## config.mk

```make
export PLATFORM = ihp-sg13g2
export DESIGN_NAME = bpug_ctrl
export DESIGN_NICKNAME = d
export VERILOG_FILES = /design/src/rtl/bpug_ctrl.sv
export SDC_FILE = /design/constraint.sdc
export NUM_CORES = 1
export LEC_CHECK = 0
export ABC_CLOCK_PERIOD_IN_PS = 4050
export BUFFER_PORTS_ARGS = -buffer_cell sg13g2_buf_2
export CAP_MARGIN = 20
export CORE_MARGIN = 20
export CORE_UTILIZATION = 62
export DETAILED_ROUTE_END_ITERATION = 10
export GPL_TIMING_DRIVEN = 1
export HOLD_SLACK_MARGIN = 0.08
export PLACE_DENSITY_LB_ADDON = 0.08
export SETUP_SLACK_MARGIN = 0.1
export SYNTH_ARGS = -nofsm -noshare
export SYNTH_HDL_FRONTEND = slang
export SYNTH_SLANG_ARGS = --single-unit
```

## constraint.sdc

```tcl
create_clock -name clk -period 4.05 [get_ports clk]
set_input_delay 0.2025 -clock clk [delete_from_list [all_inputs] [get_ports clk]]
set_output_delay 0.2025 -clock clk [all_outputs]
set_load 0.005 [all_outputs]
```

## src/rtl/bpug_ctrl.sv

```systemverilog
// Sequencer for one BPUG: loads 56 weight + 16 image words, then issues CALC/UP per window row.
// Load instructions trail rd_en by one cycle; results flagged BPU_LAT after each CALC; no backpressure.
module bpug_ctrl #(
    parameter int          ADDR_W  = 12,
    parameter int          BPU_LAT = 2,
    parameter logic [4:0]  OP_NOP  = 5'd0,
    parameter logic [4:0]  OP_CALC = 5'd1
) (
    input  logic              clk,
    input  logic              rst,
    input  logic              start,
    input  logic [ADDR_W-1:0] wgt_base,
    input  logic [ADDR_W-1:0] img_base,
    input  logic [3:0]        n_rows,
    output logic              busy,
    output logic              done,
    output logic              rd_en,
    output logic [ADDR_W-1:0] rd_addr,
    input  logic [7:0]        rd_data,
    output logic [7:0]        data_out,
    output logic [9:0]        instr,
    output logic              sel,
    output logic              out_valid,
    output logic [3:0]        out_row,
    output logic              out_col
);

    typedef enum logic [2:0] {
        IDLE, LD_WGT, LD_IMG_LO, LD_IMG_HI, CALC0, CALC1, UP, DRAIN
    } state_t;

    state_t            state, state_d;
    logic [5:0]        cnt, cnt_d;
    logic [3:0]        row, row_d;
    logic [3:0]        nrows_q;
    logic [ADDR_W-1:0] wgt_q, img_q;
    logic [9:0]        ld_code, ld_instr_q, st_instr;
    logic              sel_q;
    logic              push, push_col;
    logic              pipe_busy;
    logic              pv [BPU_LAT];
    logic [3:0]        pr [BPU_LAT];
    logic              pc [BPU_LAT];
    logic [3:0]        n_eff;

    assign n_eff = (n_rows == 4'd0) ? 4'd1 : ((n_rows > 4'd10) ? 4'd10 : n_rows);

    always_ff @(posedge clk) begin
        if (!rst) begin
            state      <= IDLE;
            cnt        <= '0;
            row        <= '0;
            nrows_q    <= 4'd1;
            wgt_q      <= '0;
            img_q      <= '0;
            ld_instr_q <= '0;
            sel_q      <= 1'b0;
        end else begin
            state      <= state_d;
            cnt        <= cnt_d;
            row        <= row_d;
            ld_instr_q <= ld_code;
            sel_q      <= rd_en;
            if (state == IDLE && start) begin
                wgt_q   <= wgt_base;
                img_q   <= img_base;
                nrows_q <= n_eff;
            end
        end
    end

    always_comb begin
        state_d  = state;
        cnt_d    = cnt;
        row_d    = row;
        rd_en    = 1'b0;
        rd_addr  = '0;
        ld_code  = '0;
        st_instr = {5'b0, OP_NOP};
        push     = 1'b0;
        push_col = 1'b0;
        done     = 1'b0;
        case (state)
            IDLE: begin
                if (start) begin
                    state_d = LD_WGT;
                    cnt_d   = '0;
                    row_d   = '0;
                end
            end
            LD_WGT: begin
                rd_en   = 1'b1;
                rd_addr = wgt_q + ADDR_W'(cnt);
                ld_code = 10'h040;
                if (cnt == 6'd55) begin
                    state_d = LD_IMG_LO;
                    cnt_d   = '0;
                end else begin
                    cnt_d = cnt + 6'd1;
                end
            end
            LD_IMG_LO: begin
                rd_en   = 1'b1;
                rd_addr = img_q + ADDR_W'(cnt);
                ld_code = 10'h080;
                if (cnt == 6'd7) begin
                    state_d = LD_IMG_HI;
                    cnt_d   = '0;
                end else begin
                    cnt_d = cnt + 6'd1;
                end
            end
            LD_IMG_HI: begin
                // ninth cycle issues no read: it is the gap that lets the last load land
                if (cnt < 6'd8) begin
                    rd_en   = 1'b1;
                    rd_addr = img_q + ADDR_W'(cnt) + ADDR_W'(8);
                    ld_code = 10'h280;
                end
                if (cnt == 6'd8) begin
                    state_d = CALC0;
                    cnt_d   = '0;
                end else begin
                    cnt_d = cnt + 6'd1;
                end
            end
            CALC0: begin
                st_instr = {4'b0, 1'b0, OP_CALC};
                push     = 1'b1;
                push_col = 1'b0;
                state_d  = CALC1;
            end
            CALC1: begin
                st_instr = {4'b0, 1'b1, OP_CALC};
                push     = 1'b1;
                push_col = 1'b1;
                state_d  = (row < nrows_q - 4'd1) ? UP : DRAIN;
            end
            UP: begin
                st_instr = {1'b0, 1'b1, 3'b0, OP_NOP};
                row_d    = row + 4'd1;
                state_d  = CALC0;
            end
            DRAIN: begin
                if (!pipe_busy) begin
                    done    = 1'b1;
                    state_d = IDLE;
                end
            end
            default: state_d = IDLE;
        endcase
    end

    // result tracker mirrors the BPU compute latency
    always_ff @(posedge clk) begin
        if (!rst) begin
            for (int i = 0; i < BPU_LAT; i++) begin
                pv[i] <= 1'b0;
                pr[i] <= '0;
                pc[i] <= 1'b0;
            end
        end else begin
            pv[0] <= push;
            pr[0] <= row;
            pc[0] <= push_col;
            for (int i = 1; i < BPU_LAT; i++) begin
                pv[i] <= pv[i-1];
                pr[i] <= pr[i-1];
                pc[i] <= pc[i-1];
            end
        end
    end

    always_comb begin
        pipe_busy = 1'b0;
        for (int i = 0; i < BPU_LAT; i++) begin
            pipe_busy = pipe_busy | pv[i];
        end
    end

    assign busy      = (state != IDLE);
    assign data_out  = rd_data;
    assign instr     = sel_q ? ld_instr_q : st_instr;
    assign sel       = sel_q;
    assign out_valid = pv[BPU_LAT-1];
    assign out_row   = pr[BPU_LAT-1];
    assign out_col   = pc[BPU_LAT-1];

endmodule
```

==> run_results.csv, run 1 <==
group,metric,value,unit
run_status,status,"finished, violations left",
run_status,violations,"fanout limit",
floorplanning,design.die.area,21520,um^2
drt,drt-metal2-wl,7168,um
clock_tree,max-clock-path-buffers,2,
logic_synthesis,ffs_latches_synth,57,
placed_design,placed_area,7758,um^2
clock_tree,tritoncts_clock_tree,"done",
logic_synthesis,synth_sequential_area_ratio,0.3957,
placed_design,dp_hpwl,10480,um
global_routing,global_route.overflow_total,0,
global_routing,vias_in_the_first_global_route,3444,
sta,setup_tns,0,ns
setup_path,critical_path_endpoint_category,"output pin",
final_layout,insertedDiodeCount,0,
final_layout,fin_nets,639,
logic_synthesis,post_synth.cell_area_avg,14.43,um^2
final_layout,area.growth.synth_to_final,16.48,%
drt,route.metal3.wl,5701,um
placed_design,gp_routability_congestion,0.5269,
hold_path,worstHoldPathType,"in2reg",
logic_synthesis,synth_compound_area_frac,0.1287,
final_layout,num-fill-cells,503,
power_and_ir_drop,cellPowerDensity,231.4,nW/um^2
sta,finalSetupViolCount,0,
sta,timing_max_transition_violations_final,0,
sta,unrepaired_setup_endpoints_after_global_routing,"no",
clock_tree,postCtsResizedCells,0,
power_and_ir_drop,p_sw,500.0,uW
floorplanning,core_area,10830,um^2
clock_tree,cts_root_buffer,"buf_4",
placed_design,placement.io_buffers,58,
drt,dr.first_iter.drc_count,169,
drt,route.detailed.wl_per_inst,21.94,um
clock_tree,cts-buffers-inserted,17,
sta,achievable-frequency,0.4005,GHz
drt,routed_vias,3392,
power_and_ir_drop,seq_power_share,0.490,
clock_tree,worst_skew_pair.late_latency,0.33,ns
power_and_ir_drop,sw_frac_of_total,0.2628,
setup_path,critical_path_peak_fanout,8,
final_layout,finalInstanceArea,8221,um^2
floorplanning,num_tap_cells,0,
floorplanning,floorplan.io_pins,79,
power_and_ir_drop,cellInternalPower,1.402,mW
sta,final.min_clock_period,2.497,ns
setup_path,crit_path_top_delay_cell,"nand4_1",
floorplanning,initial_core_util,0.6519,
sta,fin_crit_sh,0.6165,
flow_run,timing.max_cap.violations,0,
sta,worst_clock_skew,0.005136,ns
floorplanning,die_width,146.7,um
drt,drc,0,
drt,route.final.wire_length,13270,um
global_routing,grt_first_pass_wirelength,21170,um
drt,metal4_length,403,um
power_and_ir_drop,power.share.clock,0.249,
setup_path,critPathMaxStageDelay,0.41,ns
logic_synthesis,netlist-cell-type-count,37,
drt,detail_route.vias_per_cell,5.607,
drt,drt_first_pass_iters,4,
logic_synthesis,synth_comb_area_leader,"simple AND/OR/NAND/NOR gates",
global_routing,antenna_found_initial,0,
sta,number_of_hold_slack_violations_in_the_final_timing_report,0,
setup_path,timing.critical_path.arrival,2.29,ns
setup_path,cp-start-kind,"flop",
power_and_ir_drop,power.ir.vdd_worst,2.260,mV
logic_synthesis,synth_xor_area_frac,0.06993,
clock_tree,numClockSinks,57,
sta,timing_worst_slew_pin_value,0.4183,ns
logic_synthesis,synthSimpleGateAreaFrac,0.2499,
power_and_ir_drop,pwr-share-comb,0.261,
drt,antenna_left,0,
setup_path,criticalPathCategory,"reg2out",
floorplanning,die-height,146.7,um
logic_synthesis,yosys_warnings,1,
floorplanning,std_cell_rows,27,
sta,relSlewSlack,0.8332,
sta,fin_hold_ws,0.09692,ns
global_routing,grt_util_all_layers,0.08588,
logic_synthesis,synth_mux_area_frac,0.07224,
setup_path,worst_path_cell_trace,"nand3_1, a221oi_1, a21oi_2, o21ai_1, nand4_1, a21oi_2, nand2_2, a221oi_1, or3_1, buf_2",
clock_tree,cts_setup_buffers,0,
logic_synthesis,combined_area_of_all_synthesized_cells,7058,um^2
final_layout,drive_above_1_share,0.1405,
sta,max_fanout_violation_count,1,
setup_path,worst-endpoint-required,3.85,ns
logic_synthesis,ys.flop_type,"dfrbpq_1",
global_routing,maximum_number_of_pins_on_one_net_before_global_route_repair,17,
power_and_ir_drop,leakagePower,208.3,nW
logic_synthesis,synthesis.instances,489,
clock_tree,htree_levels,4,
clock_tree,reg_clk_slew_reported_paths,0.03,ns
metal layers:
metal,vias up,track usage,part of all wire
Metal1,1836,-,-
Metal2,1482,0.2235,0.54
Metal3,74,0.1288,0.43
Metal4,0,0.003438,0.030
Metal5,-,0,0
power by group through the flow:
stage,Sequential (mW),Clock (mW),Combinational [mW]
after CTS,0.932,0.481,0.497
after global placement,0.937,0,0.480
after detailed placement,0.940,0,0.492
final,0.933,0.473,0.497
after global routing,0.940,0.501,0.549
after floorplan,0.908,0,0.391
sequential cells by signal (all words and copies together), names as in the netlist:
signal	flops
cnt	6
img_q	12
ld_instr_q	3
nrows_q	4
pc	2
pr	8
pv	2
row	4
sel	1
state	3
wgt_q	12
cells in the mapped netlist (all sizes together) (10+ instances only):
library cell,n,share of area
and2,49,0.063
nor2,44,0.046
dfrbpq,57,0.40
a21oi,36,0.049
nand2,35,0.037
mux2,28,0.072
nand3,10,0.013
o21ai,38,0.049
nor3,19,0.025
inv,24,0.019
xnor2,26,0.053
a22oi,10,0.015
buf,53,0.063
worst max-delay path: cells and delay by family, from the launching register on:
family	cells	cell delay, ns
flip-flops	1	0.26
AO/OA/AOI/OAI	5	0.86
AND/OR/NAND/NOR	4	0.78
buffers and inverters	1	0.07
kinds of logic (layout without fill, tap and decap cells):
| family | after synthesis | in the layout |
|---|---|---|
| simple gates | 199 | 199 |
| compound gates | 92 | 92 |
| xor+xnor | 34 | 34 |
| mux | 28 | 28 |
| other cells | 2 | 61 |
| buf+inv | 77 | 134 |
| flops | 57 | 57 |
path summary, 6_finish.rpt:
path                                             from                 endpoint  slack [ns]  cells past startpoint
worst max-delay path              cnt[1]$_SDFFE_PN0P_              rd_addr[10]        1.55                     10
worst min-delay path                        n_rows[3]  nrows_q[2]$_SDFFE_PN0P_         0.1                      4
worst max register to register  state[0]$_SDFFE_PN0P_    wgt_q[6]$_SDFFE_PN0P_        2.30                      8
worst min register to register    pc[0][0]$_SDFF_PN0_      pc[0][1]$_SDFF_PN0_        0.26                      1
final cells by class:
cell class / count / area [um^2] / area share
inverters: 24 / 132.5 / 0.01611
tie cells: 61 / 442.7 / 0.05385
repair buffers: 86 / 747.5 / 0.09093
clock buffers: 17 / 391.9 / 0.04767
multi-input cells: 353 / 3676 / 0.4471
clock inverters: 7 / 38.10 / 0.004635
flip-flops and latches: 57 / 2792 / 0.3397
cells in the final DEF (no fill, tap or decap), types with 5 or more instances in the layout:
master | netlist | routed
a22oi_1 | 10 | 10
nor4_1 | 6 | 6
buf_2 | 7 | 58
a21o_1 | 5 | 5
xnor2_1 | 26 | 26
tiehi | 1 | 57
buf_1 | 41 | 26
and2_1 | 49 | 49
nor2_1 | 43 | 43
o21ai_1 | 38 | 38
xor2_1 | 8 | 8
nand3b_1 | 7 | 7
a21oi_1 | 32 | 32
nand3_1 | 10 | 10
buf_8 | 1 | 16
inv_1 | 23 | 30
or2_1 | 6 | 6
nand2_1 | 34 | 34
nor3_1 | 18 | 18
dfrbpq_1 | 57 | 57
mux2_1 | 27 | 27
nand4_1 | 9 | 9
what timing repair did:
action                                 4_1_cts  5_1_grt
setup endpoints to repair                    0        0
endpoints found under the hold margin        5        0
hold buffers                                 2        0
through the flow:
stage	std cells	power (mW)	setup slack [ns]	util
final	605	1.903	1.553	0.7593
after global routing	605	1.990	1.438	0.7593
after CTS	605	1.911	1.590	0.7593
after detailed placement	579	1.432	1.940	0.7166
after global placement	579	1.417	2.041	0.7166
after floorplan	548	1.299	2.400	-
No activity file was read; power rests on OpenSTA's default activity.
==> run 2, diff against run 1 <==
--- a/config.mk
+++ b/config.mk
@@ -5,11 +5,12 @@
 export SDC_FILE = /design/constraint.sdc
 export NUM_CORES = 1
 export LEC_CHECK = 0
-export ABC_CLOCK_PERIOD_IN_PS = 4050
+export ABC_AREA = 1
+export ABC_CLOCK_PERIOD_IN_PS = 2400
 export BUFFER_PORTS_ARGS = -buffer_cell sg13g2_buf_2
 export CAP_MARGIN = 20
 export CORE_MARGIN = 20
-export CORE_UTILIZATION = 62
+export CORE_UTILIZATION = 56
 export DETAILED_ROUTE_END_ITERATION = 10
 export GPL_TIMING_DRIVEN = 1
 export HOLD_SLACK_MARGIN = 0.08
==> constraint.sdc (replaced) <==
create_clock -name clk -period 2.4 [get_ports clk]
set_input_delay 0.12 -clock clk [delete_from_list [all_inputs] [get_ports clk]]
set_output_delay 0.12 -clock clk [all_outputs]
set_load 0.005 [all_outputs]
==> run 2 against run 1 <==
Compared with the run above:
- the run still ends with fanout limit unresolved
- final cell count increased by 12%
- hold slack better by 0.068 ns
- critical path depth grew 7
- sequential share of layout area is 0.39 points lower
- die area up 1.6%
- global-route usage down 0.43 points
- power grew 71%
- first-iteration DRC count rose by 25%
==> run_results.csv, run 2 <==
group,metric,value,unit
sta,timing_worst_slew_pin_value,0.3524,ns
setup_path,critical_path.top_delay_family,"simple AND/OR/NAND/NOR gates",
logic_synthesis,synth.cells.most_frequent,"nand2_1 (87), inv_1 (77), nor2_1 (59)",
logic_synthesis,yosys.area.top_type,"dfrbpq_1",
sta,achievable-frequency,0.4526,GHz
clock_tree,numClockSinks,57,
logic_synthesis,netlist-cell-type-count,31,
global_routing,grt_util_all_layers,0.08155,
sta,setup_tns,0,ns
drt,route.final.wire_length,12890,um
logic_synthesis,ffs_latches_synth,57,
floorplanning,num_tap_cells,0,
setup_path,worst-endpoint-required,2.28,ns
setup_path,critPathMaxStageDelay,0.21,ns
flow_run,timing.max_cap.violations,0,
sta,worst_clock_skew,0.003160,ns
sta,final.min_clock_period,2.209,ns
logic_synthesis,combined_area_of_all_synthesized_cells,6519,um^2
floorplanning,std_cell_rows,27,
power_and_ir_drop,p_sw,877.3,uW
setup_path,crit_path_top_delay_cell,"dfrbpq_2",
sta,number_of_hold_slack_violations_in_the_final_timing_report,0,
setup_path,cp_common_cell,"nand3_1",
sta,relSlewSlack,0.8595,
clock_tree,cts_root_buffer,"buf_4",
floorplanning,initial_core_util,0.5941,
sta,max_fanout_violation_count,1,
final_layout,area.growth.synth_to_final,28.00,%
clock_tree,worst_skew_pair.late_latency,0.33,ns
placed_design,dp_hpwl,9862,um
logic_synthesis,synth_sequential_area_ratio,0.4283,
logic_synthesis,synth_most_common_cell,"nand2_1",
floorplanning,design.die.area,21870,um^2
drt,drt_first_pass_iters,4,
sta,finalSetupViolCount,0,
drt,drc,0,
setup_path,worst_r2r_src,"state[2]$_SDFFE_PN0P_",
floorplanning,die_width,147.9,um
hold_path,worstHoldPathType,"in2reg",
clock_tree,cts-buffers-inserted,17,
setup_path,critical_path_peak_fanout,5,
logic_synthesis,post_synth_main_area_contributors,"dfrbpq_1 (43%), nand2_1 (9.7%), nor2_1 (6.6%)",
drt,dr.first_iter.drc_count,211,
floorplanning,core_area,10970,um^2
sta,timing_max_transition_violations_final,0,
power_and_ir_drop,power.share.clock,0.242,
global_routing,grt_first_pass_wirelength,20110,um
sta,unrepaired_setup_endpoints_after_global_routing,"yes",
power_and_ir_drop,total_power,3.259,mW
setup_path,timing.critical_path.arrival,2.09,ns
run_status,status,"finished, violations left",
logic_synthesis,synthesis.instances,508,
clock_tree,reg_clk_slew_reported_paths,0.03,ns
clock_tree,htree_levels,4,
setup_path,crit_path_start,"cnt[1]$_SDFFE_PN0P_",
setup_path,criticalPathCategory,"reg2out",
logic_synthesis,ys.flop_type,"dfrbpq_1",
final_layout,drive_above_1_share,0.1462,
setup_path,timing.critical_path.buf_inv,3,
logic_synthesis,synth.top_cell.area_share,0.4283,
floorplanning,die-height,147.9,um
floorplanning,floorplan.io_pins,79,
placed_design,gp_routability_congestion,0.5179,
sta,fin_crit_sh,0.9205,
drt,antenna_left,0,
clock_tree,max-clock-path-buffers,2,
clock_tree,tritoncts_clock_tree,"done",
drt,route.detailed.wl_per_inst,19.05,um
setup_path,cp-start-kind,"flop",
sta,fin_hold_ws,0.1646,ns
setup_path,worst_path_cell_trace,"nor2_2, o21ai_1, nand2_2, nand3_1, nand3_1, nand3_1, nand3_1, buf_1, buf_1, nand3_1, nor2_1, nand2_2, nor3_2, nand2_1, nand3_1, nand2_1, buf_2",
power_and_ir_drop,cellPowerDensity,390.6,nW/um^2
placed_design,placement.io_buffers,58,
power_and_ir_drop,cellInternalPower,2.382,mW
global_routing,global_route.overflow_total,0,
final_layout,finalCoreUtilization,0.7604,
power_and_ir_drop,sw_frac_of_total,0.2692,
drt,routed_vias,3471,
final_layout,top_flop_regs,"img_q: 12 flops, wgt_q: 12 flops, pr: 8 flops",
run_status,violations,"fanout limit",
global_routing,maximum_number_of_pins_on_one_net_before_global_route_repair,17,
global_routing,vias_in_the_first_global_route,3392,
power_and_ir_drop,leakagePower,212.6,nW
final_layout,commonest_cells_after_routing_fill_and_taps_aside,"nand2_1 (86), inv_1 (84), nor2_1 (59)",
final_layout,fin_nets,711,
drt,detail_route.vias_per_cell,5.127,
global_routing,antenna_found_initial,0,
final_layout,layout.cells.most_common,"nand2_1",
power_and_ir_drop,power.ir.vdd_worst,4.759,mV
logic_synthesis,yosys_warnings,1,
logic_synthesis,post_synth.cell_area_avg,12.83,um^2
final_layout,num-fill-cells,531,
setup_path,critical_path_endpoint_category,"output pin",
power_and_ir_drop,seq_power_share,0.503,
power_and_ir_drop,pwr-share-comb,0.255,
final_layout,insertedDiodeCount,0,
hold_path,hold_start,"start",
[run 2: cells by family (layout without fill, tap and decap cells)]
logic type,Yosys count,after routing,synth area share
and+or+nand+nor,221,221,0.2769
buffers and inverters,116,226,0.1200
AOI/OAI and AO/OA,101,101,0.1480
DFF,57,57,0.4283
xor gates and xnor gates,11,11,0.02449
other,2,61,0.002227
[run 2: tightest hold or removal path, stage by stage]
cell,delay [ns]
buf_2,0.06
inv_1,0.03
nor2_1,0.12
nor2_1,0.08
nor3_1,0.04
[run 2: cell type report]
cell class	instances	area (um^2)	area share
multi-input combinational	333	2941	0.3525
sequential	57	2801	0.3357
timing repair buffer	124	1303	0.1561
tie	61	442.7	0.05305
inverter	78	426.4	0.05110
clock buffer	17	391.9	0.04697
clock inverter	7	38.10	0.004566
[run 2: through the flow]
stage	cell area [um^2]	setup WS [ns]	cells
6_report	8344	0.1908	677
5_1_grt	8344	0.03944	677
4_1_cts	8216	0.1414	663
3_5_place_dp	7263	0.5021	607
3_3_place_gp	7263	0.5930	607
2_1_floorplan	6947	0.8567	567
[run 2: final timing paths]
kind	slack, ns	depth (start not counted)	endpoint
worst max register to register	0.47	9	nrows_q[2]$_SDFFE_PN0P_
worst max-delay path	0.19	17	rd_addr[11]
worst min-delay path	0.16	5	nrows_q[3]$_SDFFE_PN0P_
worst min register to register	0.25	2	pr[0][6]$_SDFF_PN0_
[run 2: power groups by stage]
| stage | Sequential (mW) | Combinational, mW | Clock [mW] |
|---|---|---|---|
| floorplan | 1.61 | 0.578 | 0 |
| global placement | 1.65 | 0.753 | 0 |
| detailed placement | 1.65 | 0.775 | 0 |
| CTS | 1.64 | 0.819 | 0.804 |
| global route | 1.66 | 0.939 | 0.846 |
| finish | 1.64 | 0.832 | 0.788 |
[run 2: metal layers]
| metal | wire [um] | vias up | GRT usage |
|---|---|---|---|
| Metal1 | - | 1922 | - |
| Metal2 | 7257 | 1454 | 0.2114 |
| Metal3 | 5131 | 95 | 0.1238 |
| Metal4 | 505 | 0 | 0.002138 |
| Metal5 | 0 | - | 0 |
[run 2: what timing repair did]
item                                   in CTS  in global routing
setup buffers                               0                 14
setup endpoints to repair                   0                  4
endpoints found under the hold margin      31                  0
gates resized for setup                     0                  7
hold buffers                               32                  0
